--- src/rtl/spi_tx_pkg.sv ---
// Shared types and sizing helpers for the spi_tx serialiser.
package spi_tx_pkg;

  typedef enum logic [1:0] {
    IDLE     = 2'd0,
    TRANSMIT = 2'd1,
    HOLD     = 2'd2,
    GAP      = 2'd3
  } spi_tx_state_t;

  // Counter width for values 0..n-1, never narrower than one bit.
  function automatic int unsigned cnt_w(input int unsigned n);
    return (n < 2) ? 32'd1 : 32'($clog2(n));
  endfunction

endpackage

--- src/rtl/spi_tx_if.sv ---
// Parallel request side plus 3-wire serial side of spi_tx.
interface spi_tx_if #(
  parameter int unsigned DATA_WIDTH = 10
);
  logic [DATA_WIDTH-1:0] data_in;
  logic                  trigger_in;
  logic                  ready_out;
  logic                  data_out;
  logic                  data_clk_out;
  logic                  sel_out;

  modport master (
    output data_in, trigger_in,
    input  ready_out, data_out, data_clk_out, sel_out
  );

  modport slave (
    input  data_in, trigger_in,
    output ready_out, data_out, data_clk_out, sel_out
  );
endinterface

--- src/rtl/spi_tx_clk_div.sv ---
// Half-period tick generator: tick fires every HALF cycles, restarts from zero on clear.
module spi_tx_clk_div
  import spi_tx_pkg::*;
#(
  parameter int unsigned HALF = 2
) (
  input  logic clk_in,
  input  logic rst_in,
  input  logic clr_i,
  output logic tick_o_c
);
  localparam int unsigned   CW   = cnt_w(HALF);
  localparam logic [CW-1:0] LAST = CW'(HALF - 1);

  logic [CW-1:0] hc_q, hc_d;

  always_comb begin
    hc_d = hc_q;
    if (clr_i || (hc_q == LAST)) begin
      hc_d = '0;
    end else begin
      hc_d = hc_q + CW'(1);
    end
  end

  always_ff @(posedge clk_in) begin
    if (rst_in) begin
      hc_q <= '0;
    end else begin
      hc_q <= hc_d;
    end
  end

  assign tick_o_c = !clr_i && (hc_q == LAST);

endmodule

--- src/rtl/spi_tx.sv ---
// Serialises one DATA_WIDTH-bit word per request, MSB first, onto data/clock/select.
// Define SPI_TX_INPUT_REG_EN for a 1-entry input buffer that chains words across the gap.
module spi_tx
  import spi_tx_pkg::*;
#(
  parameter int unsigned DATA_WIDTH      = 10,
  parameter int unsigned DATA_CLK_PERIOD = 4
) (
  input logic     clk_in,
  input logic     rst_in,
  spi_tx_if.slave bus
);
  localparam int unsigned    HALF    = DATA_CLK_PERIOD / 2;
  localparam int unsigned    BCW     = cnt_w(DATA_WIDTH);
  localparam logic [BCW-1:0] BC_LAST = BCW'(DATA_WIDTH - 1);

  localparam logic [1:0] ST_IDLE     = IDLE;
  localparam logic [1:0] ST_TRANSMIT = TRANSMIT;
  localparam logic [1:0] ST_HOLD     = HOLD;
  localparam logic [1:0] ST_GAP      = GAP;

  logic [1:0]            state_q, state_d;
  logic [DATA_WIDTH-1:0] shift_q, shift_d;
  logic [BCW-1:0]        bc_q, bc_d;
  logic                  dclk_q, dclk_d;
  logic                  sel_q, sel_d;
  logic                  dat_q, dat_d;
  logic                  rdy_q, rdy_d;
  logic                  accept, start, tick, div_clr;
  logic [DATA_WIDTH-1:0] start_word;
`ifdef SPI_TX_INPUT_REG_EN
  logic [DATA_WIDTH-1:0] buf_q, buf_d;
  logic                  bufv_q, bufv_d;
  logic                  from_buf;
`endif

  // Counter idles cleared so every word starts with a full low half-period.
  assign div_clr = (state_q == ST_IDLE);

  spi_tx_clk_div #(.HALF(HALF)) u_clk_div (
    .clk_in   (clk_in),
    .rst_in   (rst_in),
    .clr_i    (div_clr),
    .tick_o_c (tick)
  );

  assign accept = bus.trigger_in && rdy_q;

  always_comb begin
    state_d    = state_q;
    shift_d    = shift_q;
    bc_d       = bc_q;
    dclk_d     = dclk_q;
    sel_d      = sel_q;
    dat_d      = dat_q;
    rdy_d      = rdy_q;
    start      = 1'b0;
    start_word = '0;
`ifdef SPI_TX_INPUT_REG_EN
    buf_d      = buf_q;
    bufv_d     = bufv_q;
    from_buf   = 1'b0;
`endif

    case (state_q)
      ST_IDLE: begin
        if (accept) begin
          start      = 1'b1;
          start_word = bus.data_in;
        end
      end
      ST_TRANSMIT: begin
        if (tick) begin
          if (!dclk_q) begin
            dclk_d = 1'b1;
          end else begin
            // Falling edge: advance to the next bit, or park after the last one.
            dclk_d = 1'b0;
            if (bc_q == BC_LAST) begin
              state_d = ST_HOLD;
            end else begin
              shift_d = {shift_q[DATA_WIDTH-2:0], 1'b0};
              dat_d   = shift_q[DATA_WIDTH-2];
              bc_d    = bc_q + BCW'(1);
            end
          end
        end
      end
      ST_HOLD: begin
        if (tick) begin
          sel_d   = 1'b1;
          dat_d   = 1'b0;
          state_d = ST_GAP;
        end
      end
      ST_GAP: begin
        if (tick) begin
          state_d = ST_IDLE;
`ifdef SPI_TX_INPUT_REG_EN
          if (bufv_q) begin
            start      = 1'b1;
            from_buf   = 1'b1;
            start_word = buf_q;
          end else if (accept) begin
            start      = 1'b1;
            start_word = bus.data_in;
          end
`endif
        end
      end
      default: state_d = ST_IDLE;
    endcase

    if (start) begin
      state_d = ST_TRANSMIT;
      shift_d = start_word;
      dat_d   = start_word[DATA_WIDTH-1];
      sel_d   = 1'b0;
      dclk_d  = 1'b0;
      bc_d    = '0;
    end

`ifdef SPI_TX_INPUT_REG_EN
    // Drain first so a same-cycle accept overwrites the entry just consumed.
    if (from_buf) begin
      bufv_d = 1'b0;
    end
    if (accept && !(start && !from_buf)) begin
      buf_d  = bus.data_in;
      bufv_d = 1'b1;
    end
    rdy_d = !bufv_d;
`else
    rdy_d = (state_d == ST_IDLE);
`endif
  end

  always_ff @(posedge clk_in) begin
    if (rst_in) begin
      state_q <= ST_IDLE;
      shift_q <= '0;
      bc_q    <= '0;
      dclk_q  <= 1'b0;
      sel_q   <= 1'b1;
      dat_q   <= 1'b0;
      rdy_q   <= 1'b1;
`ifdef SPI_TX_INPUT_REG_EN
      buf_q   <= '0;
      bufv_q  <= 1'b0;
`endif
    end else begin
      state_q <= state_d;
      shift_q <= shift_d;
      bc_q    <= bc_d;
      dclk_q  <= dclk_d;
      sel_q   <= sel_d;
      dat_q   <= dat_d;
      rdy_q   <= rdy_d;
`ifdef SPI_TX_INPUT_REG_EN
      buf_q   <= buf_d;
      bufv_q  <= bufv_d;
`endif
    end
  end

  assign bus.ready_out    = rdy_q;
  assign bus.data_out     = dat_q;
  assign bus.data_clk_out = dclk_q;
  assign bus.sel_out      = sel_q;

endmodule

--- src/flat_wrapper.sv ---
// flat-port wrapper written by rule: the top's interface ports become plain ports
module spi_tx_flat import spi_tx_pkg::*;
#(
  parameter int unsigned DATA_WIDTH      = 10,
  parameter int unsigned DATA_CLK_PERIOD = 4
)
  (clk_in, rst_in, bus_data_in, bus_trigger_in, bus_ready_out, bus_data_out, bus_data_clk_out, bus_sel_out);
  spi_tx_if #(.DATA_WIDTH(DATA_WIDTH)) bus_i ();
  input logic clk_in;
  input logic rst_in;
  input wire logic [$bits(bus_i.data_in)-1:0] bus_data_in;
  input wire logic [$bits(bus_i.trigger_in)-1:0] bus_trigger_in;
  output wire logic [$bits(bus_i.ready_out)-1:0] bus_ready_out;
  output wire logic [$bits(bus_i.data_out)-1:0] bus_data_out;
  output wire logic [$bits(bus_i.data_clk_out)-1:0] bus_data_clk_out;
  output wire logic [$bits(bus_i.sel_out)-1:0] bus_sel_out;
  assign bus_i.data_in = bus_data_in;
  assign bus_i.trigger_in = bus_trigger_in;
  assign bus_ready_out = bus_i.ready_out;
  assign bus_data_out = bus_i.data_out;
  assign bus_data_clk_out = bus_i.data_clk_out;
  assign bus_sel_out = bus_i.sel_out;
  spi_tx #(.DATA_WIDTH(DATA_WIDTH), .DATA_CLK_PERIOD(DATA_CLK_PERIOD)) u_core (.clk_in(clk_in), .rst_in(rst_in), .bus(bus_i));
endmodule
--- config.mk ---
export PLATFORM = asap7
export DESIGN_NAME = spi_tx_flat
export DESIGN_NICKNAME = d
export VERILOG_FILES = /design/src/rtl/spi_tx_pkg.sv /design/src/rtl/spi_tx_if.sv /design/src/rtl/spi_tx_clk_div.sv /design/src/rtl/spi_tx.sv /design/src/flat_wrapper.sv
export SDC_FILE = /design/constraint.sdc
export NUM_CORES = 1
export LEC_CHECK = 0
export CORE_MARGIN = 1
export CORE_UTILIZATION = 33
export CORNER = BC
export DETAILED_ROUTE_END_ITERATION = 8
export DONT_BUFFER_PORTS = 1
export PLACE_DENSITY = 0.46
export RECOVER_POWER = 100
export SLEW_MARGIN = 20
export SYNTH_ARGS = -nofsm -noshare
export SYNTH_HDL_FRONTEND = slang
export SYNTH_HIERARCHICAL = 1
export SYNTH_MINIMUM_KEEP_SIZE = 0
export SYNTH_SLANG_ARGS = --single-unit
--- constraint.sdc ---
# times in ps, capacitances in fF
create_clock -name clk_in -period 490 [get_ports clk_in]
set_clock_uncertainty 5 [all_clocks]
set_input_delay 24.5 -clock clk_in [delete_from_list [all_inputs] [get_ports clk_in]]
set_output_delay 24.5 -clock clk_in [all_outputs]
set_load 0.5 [all_outputs]
==> results of run 1 <==
[layer usage]
metal  up-vias  global-route usage, %
M1         458                      -
M2         583                   11.0
M3          49                   10.1
M4          12                   2.05
M5           0                  0.769
M6           0                      0
M7           -                      0
[synth_stat cells (all sizes together)]
cell	count	share of area (%)
AOI221	1	1.3
OA31	1	1.4
AOI21	1	0.74
BUF	5	3.4
AND2	5	2.8
NOR2	8	4.4
AO221	6	6.1
XNOR2	1	1.0
AO211	1	1.5
OAI21	1	0.74
DFFHQN	20	37
OR5	1	0.74
NAND2	4	2.6
AO32	1	0.74
OA211	4	3.0
OA21	5	3.2
OR3	7	3.9
INV	24	7.4
AND5	2	1.5
AND3	12	7.5
AND4	3	2.0
AO21	8	4.5
OR4	4	2.6
[power by group]
part / internal [mW] / switching, mW / leakage, nW
logic: 0.0120 / 0.0113 / 6.50
registers: 0.0667 / 0.00337 / 3.22
clock network: 0.0132 / 0.0194 / 0.217
total: 0.0919 / 0.0341 / 9.94
[cells by family after synthesis]
logic type	Yosys count	share of synthesized area, %
and+or+nand+nor	46	28.0
buffers and inverters	29	10.8
xor gates and xnor gates	1	1.02
AOI/OAI and AO/OA	29	23.2
DFF	20	37.0
[flip-flops by register name, summed over array words and instances (netlist names)]
signal                   count
u_core/bus.data_out          1
u_core/bus.data_clk_out      1
u_core/shift_q               9
u_core/state_q               2
u_core/bc_q                  4
u_core/u_clk_div/hc_q        1
u_core/bus.ready_out         1
u_core/bus.sel_out           1
[worst register-to-register path: stages (launching register included)]
cell and delay [ps]:
DFFHQNx1 67, NAND2x2 24, INVx1 15, NOR2x1 24, INVx1 19, OR4x1 38, OA21x2 29, AO221x2 28
[metrics by stage]
step / worst slack, ps / std cells / utilization [%] / power (mW)
after floorplan: 277 / 125 / - / 0.0932
after global placement: 247 / 170 / 36.1 / 0.0932
after detailed placement: 243 / 170 / 36.1 / 0.0932
after CTS: 247 / 185 / 38.5 / 0.127
after global routing: 233 / 185 / 38.5 / 0.130
final: 242 / 185 / 38.5 / 0.126
[worst paths after layout]
path | from | to | slack (ps) | cells after the start
max | u_core/state_q[0] | u_core/shift_q[8] | 242 | 7
min | rst_in | u_core/state_q[1] | 1 | 2
max reg2reg | u_core/state_q[0] | u_core/shift_q[8] | 242 | 7
min reg2reg | u_core/u_clk_div/hc_q | u_core/u_clk_div/hc_q | 36 | 1
[cell type report]
class	instances	area share (%)
multi-input cells	76	46.3
well taps	50	8.19
repair buffers	11	4.50
inverters	24	6.39
clock buffers	4	1.88
flip-flops and latches	20	32.8
[cells in the final DEF (no fill, tap or decap)]
master and n:
AND4x1 2, AND5x1 2, OA211x2 4, OAI21x1 1, AND3x1 10, NAND2x2 1
DFFHQNx1 20, AND4x2 1, INVx3 2, AO21x1 7, OR5x1 1, BUFx2 14
OA31x2 1, AND3x4 1, AOI21x1 1, AOI221x1 1, NOR2x1 8, AO21x2 1
INVx2 2, AND2x2 5, AO211x2 1, NAND2x1 3, INVx1 20, AO221x2 6
XNOR2x2 1, OA21x2 5, BUFx4f 1, AND3x2 1, OR3x1 7, OR4x1 4
AO32x1 1
[timing repair]
| item | 4_1_cts | 5_1_grt |
|---|---|---|
| hold buffers | 11 | 0 |
| setup endpoints to repair | 0 | 0 |
| endpoints found under the hold margin | 14 | 0 |
==> impl_results.md, run 1 <==
* Status: finished, final reports clean
* Largest net degree at the start of global routing at 14
* Starting Density at 34.1%
* Final period util at 50.6%
* Max Cap Viol at 0
* Register area share after synthesis at 37.0%
* Register bit total from synthesis at 20
* Peak fanout along the critical path at 11
* CP max stage cell: DFFHQNx1
* Post-Syn Instances at 125
* Startpoint types: flip-flop
* Nets at 149
* Worst-path cell chain: NAND2x2 > INVx1 > NOR2x1 > INVx1 > OR4x1 > OA21x2 > AO221x2
* Fraction of layout instances using a drive strength above 1 at 34.8%
* Drt via density at 5.96
* Req. time, crit path at 520 ps
* Critical Path Max Stage Delay at 67 ps
* # fillers at 255
* Die footprint at 79.5 um^2
* CTS Buffer Depth at 2
* Sequential cell area at 5.83 um^2
* Initial DRT Pass Iterations at 3
* LEAKAGE at 9.94 nW
* Slew margin rel. at 77.8%
* Post-CTS sizing at 0
* Finish-stage setup viols at 0
* CTS Buf Count at 3
* Via Count at 1,102
* M4 wire length at 21 um
* Critical Path End Type: flip-flop
* CP delay by family, top: simple AND/OR/NAND/NOR gates
* CP Class: reg2reg
* First-pass GRT wire length at 488 um
* Hold Crit Class: in2reg
* Syn_area_per_cell at 0.126 um^2
* H-tree depth at 1
* Peak supply drop at 1.26 mV
* Ys Warns at 34
* Clock-pin slew on the worst setup and hold paths at 25 ps
* Global placer's final weighted congestion at 0.484
* Mapped Area at 15.8 um^2
* Dpl hpwl at 224 um
* Net Count, Synth at 138
* Post-CTS setup buffer count at 0
* TritonCTS clock tree: done
* Max Fclk at 4.03 GHz
* RSZ-0062 raised after global routing: false
* Tot GR Track Use at 4.98%
* Drt wl/cell at 1.62 um
* Core area at 46.3 um^2
* Post-synth cell types at 32
* Final hold violation count at 0
* CP arrival at 278 ps
* Actual slew at the worst max-slew pin at 71.2 ps
* Dpl cell area at 16.7 um^2
* Finished layout cell area at 17.8 um^2
* Final Critical Period at 248 ps
* IO Port Bufs at 0
* Power density over cell area at 7080 nW/um^2
* Root Driver: BUFx2
* Setup TNS at 0 ps
* Fin. max-slew vios at 0
* Die height at 8.91 um
* Antenna cells at 0
* # clock sinks at 20
* Top Layer Used: M5
* Die Span X at 8.91 um
* DRC viols at 0
* Worst skew pair latency at 34 ps
* Grt ovf at 0
* Worst hold slack at 1.47 ps
* M2 wire length at 128 um
* Routed Antenna Nets at 0
* Routed WL at 300 um
* IO Pins at 17
* Area of the multi-input gates at 8.24 um^2
* Detailed Route Iter0 Violations at 32
* Synth-to-Final Area Change at 12.8%
* Worst path buffer plus inverter count at 2
* M3 routed WL at 143 um
* Rows at 25
* Vias in the first global route at 1,095
* Worst path most repeated cell: INVx1
No activity file was read; power rests on OpenSTA's default activity.
==> inputs of run 2 (changes only) <==
==> constraint.sdc (replaced) <==
# times in ps, capacitances in fF
create_clock -name clk_in -period 254 [get_ports clk_in]
set_clock_uncertainty 5 [all_clocks]
set_input_delay 12.7 -clock clk_in [delete_from_list [all_inputs] [get_ports clk_in]]
set_output_delay 12.7 -clock clk_in [all_outputs]
set_load 0.5 [all_outputs]
==> impl_results.md, run 2 (synthesized netlist as in run 1, its figures left out) <==
* Root Driver: BUFx2
* Int Power at 171 uW
* Post-CTS setup buffer count at 0
* Fin. max-slew vios at 0
* Rows at 25
* Commonest cells after routing, fill and taps aside: BUFx2, INVx1, DFFHQNx1
* Die Span X at 8.91 um
* LEAKAGE at 10.7 nW
* Final Critical Period at 227 ps
* Setup TNS at 0 ps
* Finish-stage setup viols at 0
* Power density over cell area at 12,800 nW/um^2
* M4 wire length at 19 um
* Nets at 161
* Hold Crit Class: in2reg
* H-tree depth at 1
* Die footprint at 79.5 um^2
* Die height at 8.91 um
* Clock share of power at 22.2%
* Peak supply drop at 2.01 mV
* Reg with most FFs: u_core/shift_q
* Final hold violation count at 0
* Req. time, crit path at 278 ps
* Dpl hpwl at 223 um
* # fillers at 256
* M3 routed WL at 142 um
* Final Util at 40.2%
* Top flop regs: u_core/shift_q: 9 flops, u_core/bc_q: 4 flops, u_core/state_q: 2 flops
* Status: finished, final reports clean
* CTS Buffer Depth at 2
* Sequential power share at 56.3%
* Slew margin rel. at 78.4%
* Starting Density at 34.1%
* Grt ovf at 0
* Global placer's final weighted congestion at 0.485
* Worst hold slack at 3.82 ps
* Antenna cells at 0
* Psw at 66.0 uW
* TritonCTS clock tree: done
* Post-CTS sizing at 0
* CTS Buf Count at 3
* Tot GR Track Use at 5.09%
* Startpoint types: flip-flop
* RSZ-0062 raised after global routing: false
* CP arrival at 251 ps
* Largest net degree at the start of global routing at 14
* Drt via density at 5.95
* Fraction of layout instances using a drive strength above 1 at 39.7%
* Critical Path End Type: flip-flop
* # clock sinks at 20
* Vias in the first global route at 1,099
* Switching share of power at 27.8%
* Initial DRT Pass Iterations at 2
* Worst skew pair latency at 34 ps
* Gate power share at 21.5%
* Clock-pin slew on the worst setup and hold paths at 24 ps
* Max Cap Viol at 0
* Detailed Route Iter0 Violations at 28
* Commonest non-fill, non-tap cell in the layout: BUFx2
* Max FFs per register at 9
* Routed Antenna Nets at 0
* Worst slack at placement at 36.3 ps
* Via Count at 1,166
* CP Class: reg2reg
* Routed WL at 307 um
* Drt wl/cell at 1.57 um
* IO Port Bufs at 0
* Top Layer Used: M5
* Setup WS post-layout at 26.7 ps
* Actual slew at the worst max-slew pin at 69.1 ps
* IO Pins at 17
* M2 wire length at 137 um
* R2R Setup Slk at 27 ps
* Synth-to-Final Area Change at 17.8%
* Final period util at 89.5%
* First-pass GRT wire length at 495 um
* DRC viols at 0
* Peak fanout along the critical path at 8
* Max Fclk at 4.40 GHz
* Core area at 46.3 um^2
[run 2: cell types whose count changed in the layout (fill, tap and decap cells not counted)]
cell    delta
BUFx2     +10
BUFx3      +2
BUFx4f     -1
[run 2: per-stage QoR]
stage               cells  power, mW  cell area (um^2)
finish                196      0.237              18.6
detailed placement    172      0.181              16.9
global route          196      0.244              18.6
CTS                   196      0.239              18.6
floorplan             125      0.180              15.8
global placement      172      0.181              16.9
[run 2: final timing paths]
kind | cells after the start | startpoint | endpoint
setup reg to reg | 8 | u_core/state_q[1] | u_core/bus.data_out
setup / recovery | 8 | u_core/state_q[1] | u_core/bus.data_out
hold reg to reg | 1 | u_core/u_clk_div/hc_q | u_core/u_clk_div/hc_q
hold / removal | 3 | rst_in | u_core/u_clk_div/hc_q
[run 2: layout make-up]
cell class              count  area, um^2  area share [%]
flip-flops and latches     20        5.83            31.4
well taps                  50        1.46            7.84
inverters                  24        1.14            6.12
multi-input cells          76        8.24            44.3
repair buffers             23        1.71            9.18
clock buffers               3       0.219            1.18
[run 2: power by group through the flow]
stage	combinational, mW	clock, mW	sequential, mW
6_report	0.0510	0.0526	0.133
3_3_place_gp	0.0424	0	0.138
3_5_place_dp	0.0425	0	0.138
5_1_grt	0.0536	0.0570	0.134
4_1_cts	0.0512	0.0542	0.133
2_1_floorplan	0.0419	0	0.138
[run 2: worst max-delay path: stages (launching register included)]
cell and delay [ps]:
DFFHQNx1 47, NAND2x2 18, INVx1 14, NOR2x1 23
INVx1 18, OR4x1 38, OA21x2 30, AOI221x1 13
BUFx2 15
[run 2: what timing repair did]
item	4_1_cts	5_1_grt
setup endpoints to repair	0	0
endpoints found under the hold margin	15	0
hold buffers	21	0
[run 2: metal layers]
layer / up-vias / GRT usage, %
M6: 0 / 0
M4: 12 / 2.15
M7: - / 0
M5: 0 / 1.04
M2: 623 / 11.9
M3: 50 / 9.62
M1: 481 / -
==> inputs of run 3 (changes only) <==
--- a/config.mk
+++ b/config.mk
@@ -15,6 +15,4 @@
 export SLEW_MARGIN = 20
 export SYNTH_ARGS = -nofsm -noshare
 export SYNTH_HDL_FRONTEND = slang
-export SYNTH_HIERARCHICAL = 1
-export SYNTH_MINIMUM_KEEP_SIZE = 0
 export SYNTH_SLANG_ARGS = --single-unit
==> impl_results.md, run 3 <==
* Peak fanout along the critical path at 14
* Dpl hpwl at 186 um
* Startpoint types: flip-flop
* Tot GR Track Use at 4.56%
* Antenna cells at 0
* Worst path most repeated cell: BUFx2
* Post-Layout Cell Count at 184
* Starting Density at 33.8%
* CP Class: reg2reg
* LEAKAGE at 10.5 nW
* Vias in the first global route at 1,042
* TritonCTS clock tree: done
* Final Util at 40.4%
* Clock-pin slew on the worst setup and hold paths at 27 ps
* Rows at 24
* DRC viols at 0
* Initial DRT Pass Iterations at 3
* Hold Crit Class: in2reg
* Most frequent cell after synthesis: DFFHQNx1
* RSZ-0062 raised after global routing: false
* Die footprint at 74.2 um^2
* Ys async rst share at 0%
* Worst path buffer plus inverter count at 2
* Detailed Route Iter0 Violations at 5
* Worst hold slack at 2.52 ps
* IO Port Bufs at 0
* Fraction of layout instances using a drive strength above 1 at 33.8%
* Finish-stage setup viols at 0
* Worst-path cell chain: OR4x1 > NOR2x1 > BUFx2 > AOI21x1 > OA211x2 > BUFx2
* Post-CTS setup buffer count at 0
* Critical Path Max Stage Delay at 58 ps
* Register area share after synthesis at 40.4%
* Net Count, Synth at 127
* Grt ovf at 0
* Most area-hungry cell type in the Yosys netlist: DFFHQNx1
* Finished layout cell area at 17.3 um^2
* Nets at 150
* Worst slack at placement at 54.7 ps
* Max Cap Viol at 0
* Drt wl/cell at 1.40 um
* Actual slew at the worst max-slew pin at 72.2 ps
* Gate power share at 18.4%
* # clock sinks at 20
* Final Critical Period at 224 ps
* Drt via density at 5.67
* Global placer's final weighted congestion at 0.487
* IO Pins at 17
* CP arrival at 255 ps
* Slew margin rel. at 77.4%
* Setup TNS at 0 ps
* Syn_area_per_cell at 0.127 um^2
* Status: finished, final reports clean
* Psw at 68.5 uW
* Power density over cell area at 14,600 nW/um^2
* Critical Path End Type: flip-flop
* Die Span X at 8.62 um
* Mapped Area at 14.4 um^2
* Sequential power share at 56.0%
* Max Fclk at 4.47 GHz
* First-pass GRT wire length at 437 um
* Post-synth cell types at 23
* CP max stage cell: OR4x1
* Placed cell count at 157
* Worst skew pair latency at 35 ps
* Reg with most FFs: u_core.shift_q
* Top flop regs: u_core.shift_q: 9 flops, u_core.bc_q: 4 flops, u_core.state_q: 2 flops
* Fin. max-slew vios at 0
* Commonest non-fill, non-tap cell in the layout: BUFx2
* Root Driver: BUFx2
* Total power at 252 uW
* CTS Buf Count at 3
* Register bit total from synthesis at 20
* M3 routed WL at 119 um
* CTS Buffer Depth at 2
* Top cells by count, synth: DFFHQNx1, INVx1, OR3x1
* Routed WL at 258 um
* Final period util at 88.0%
* Synth area leaders: DFFHQNx1, OR3x1, AND3x1, OAI21x1, AO21x1
* Die height at 8.62 um
* Setup WS post-layout at 30.4 ps
* Commonest cells after routing, fill and taps aside: BUFx2, DFFHQNx1, INVx1
* Routed Antenna Nets at 0
* Final hold violation count at 0
* Switching share of power at 27.2%
* M4 wire length at 23 um
* Via Count at 1,043
* Int Power at 184 uW
* Clock share of power at 25.6%
* Ys Warns at 1
* Peak supply drop at 2.37 mV
* Synth top area share at 40.4%
* M2 wire length at 106 um
* Primary FF master, synth: DFFHQNx1
* Largest net degree at the start of global routing at 15
* Dpl cell area at 15.3 um^2
* Core area at 42.7 um^2
* H-tree depth at 1
* Max FFs per register at 9
* Req. time, crit path at 286 ps
* Post-Syn Instances at 114
* Synth-to-Final Area Change at 19.5%
* CP delay by family, top: simple AND/OR/NAND/NOR gates
==> run 3: cell count changes after synthesis, moves of 5 or more <==
cell     delta
AO221x2     -6
INVx1       -5
OR3x1       +5
OAI21x1     +7
NOR2x1      -5
==> run 3: layout make-up <==
class / instances / area (um^2)
flip-flops and latches: 20 / 5.83
clock buffers: 4 / 0.335
fillers: 227 / 25.4
multi-input cells: 72 / 7.14
well taps: 48 / 1.40
inverters: 14 / 0.656
repair buffers: 26 / 1.90
==> run 3: worst register-to-register path, stage delays in order, from the launching register on <==
cell and delay [ps]:
DFFHQNx1 55, OR4x1 59, NOR2x1 25, BUFx2 31, AOI21x1 11, OA211x2 26
BUFx2 14
==> run 3: path summary, 6_finish.rpt <==
path	slack, ps	start	cells after the start	to
worst max-delay path	30	u_core.state_q[0]	6	u_core.shift_q[1]
worst min-delay path	3	bus_data_in[4]	4	u_core.shift_q[4]
worst max register to register	30	u_core.state_q[0]	6	u_core.shift_q[1]
worst min register to register	43	u_core.shift_q[3]	2	u_core.shift_q[3]
==> run 3: power groups by stage <==
stage | Clock [mW] | Combinational [mW] | Sequential, mW
6_report | 0.0646 | 0.0464 | 0.141
5_1_grt | 0.0681 | 0.0488 | 0.142
4_1_cts | 0.0659 | 0.0467 | 0.141
3_5_place_dp | 0 | 0.0382 | 0.146
3_3_place_gp | 0 | 0.0385 | 0.146
2_1_floorplan | 0 | 0.0397 | 0.143
==> run 3: per-layer routing <==
metal	global-route usage (%)	share of wire, %	up-vias
M1	-	-	436
M3	8.82	46	49
M5	1.71	3.1	0
M6	0	0	0
M7	0	0	-
M2	9.83	41	549
M4	1.91	8.9	9
==> run 3: logic make-up (layout without fill, tap and decap cells) <==
kind of cell              count (synthesis)  count (layout)  share of synthesized area (%)
AOI/OAI and AO/OA                        28              28                           21.1
xor gates and xnor gates                  2               2                           2.22
buffers and inverters                    22              44                           10.1
DFF                                      20              20                           40.4
and+or+nand+nor                          42              42                           26.2
==> run 3: repair_timing <==
item | CTS | global route
gates resized for setup | 0 | 0
endpoints found under the hold margin | 14 | 0
hold buffers | 23 | 0
setup endpoints to repair | 0 | 0
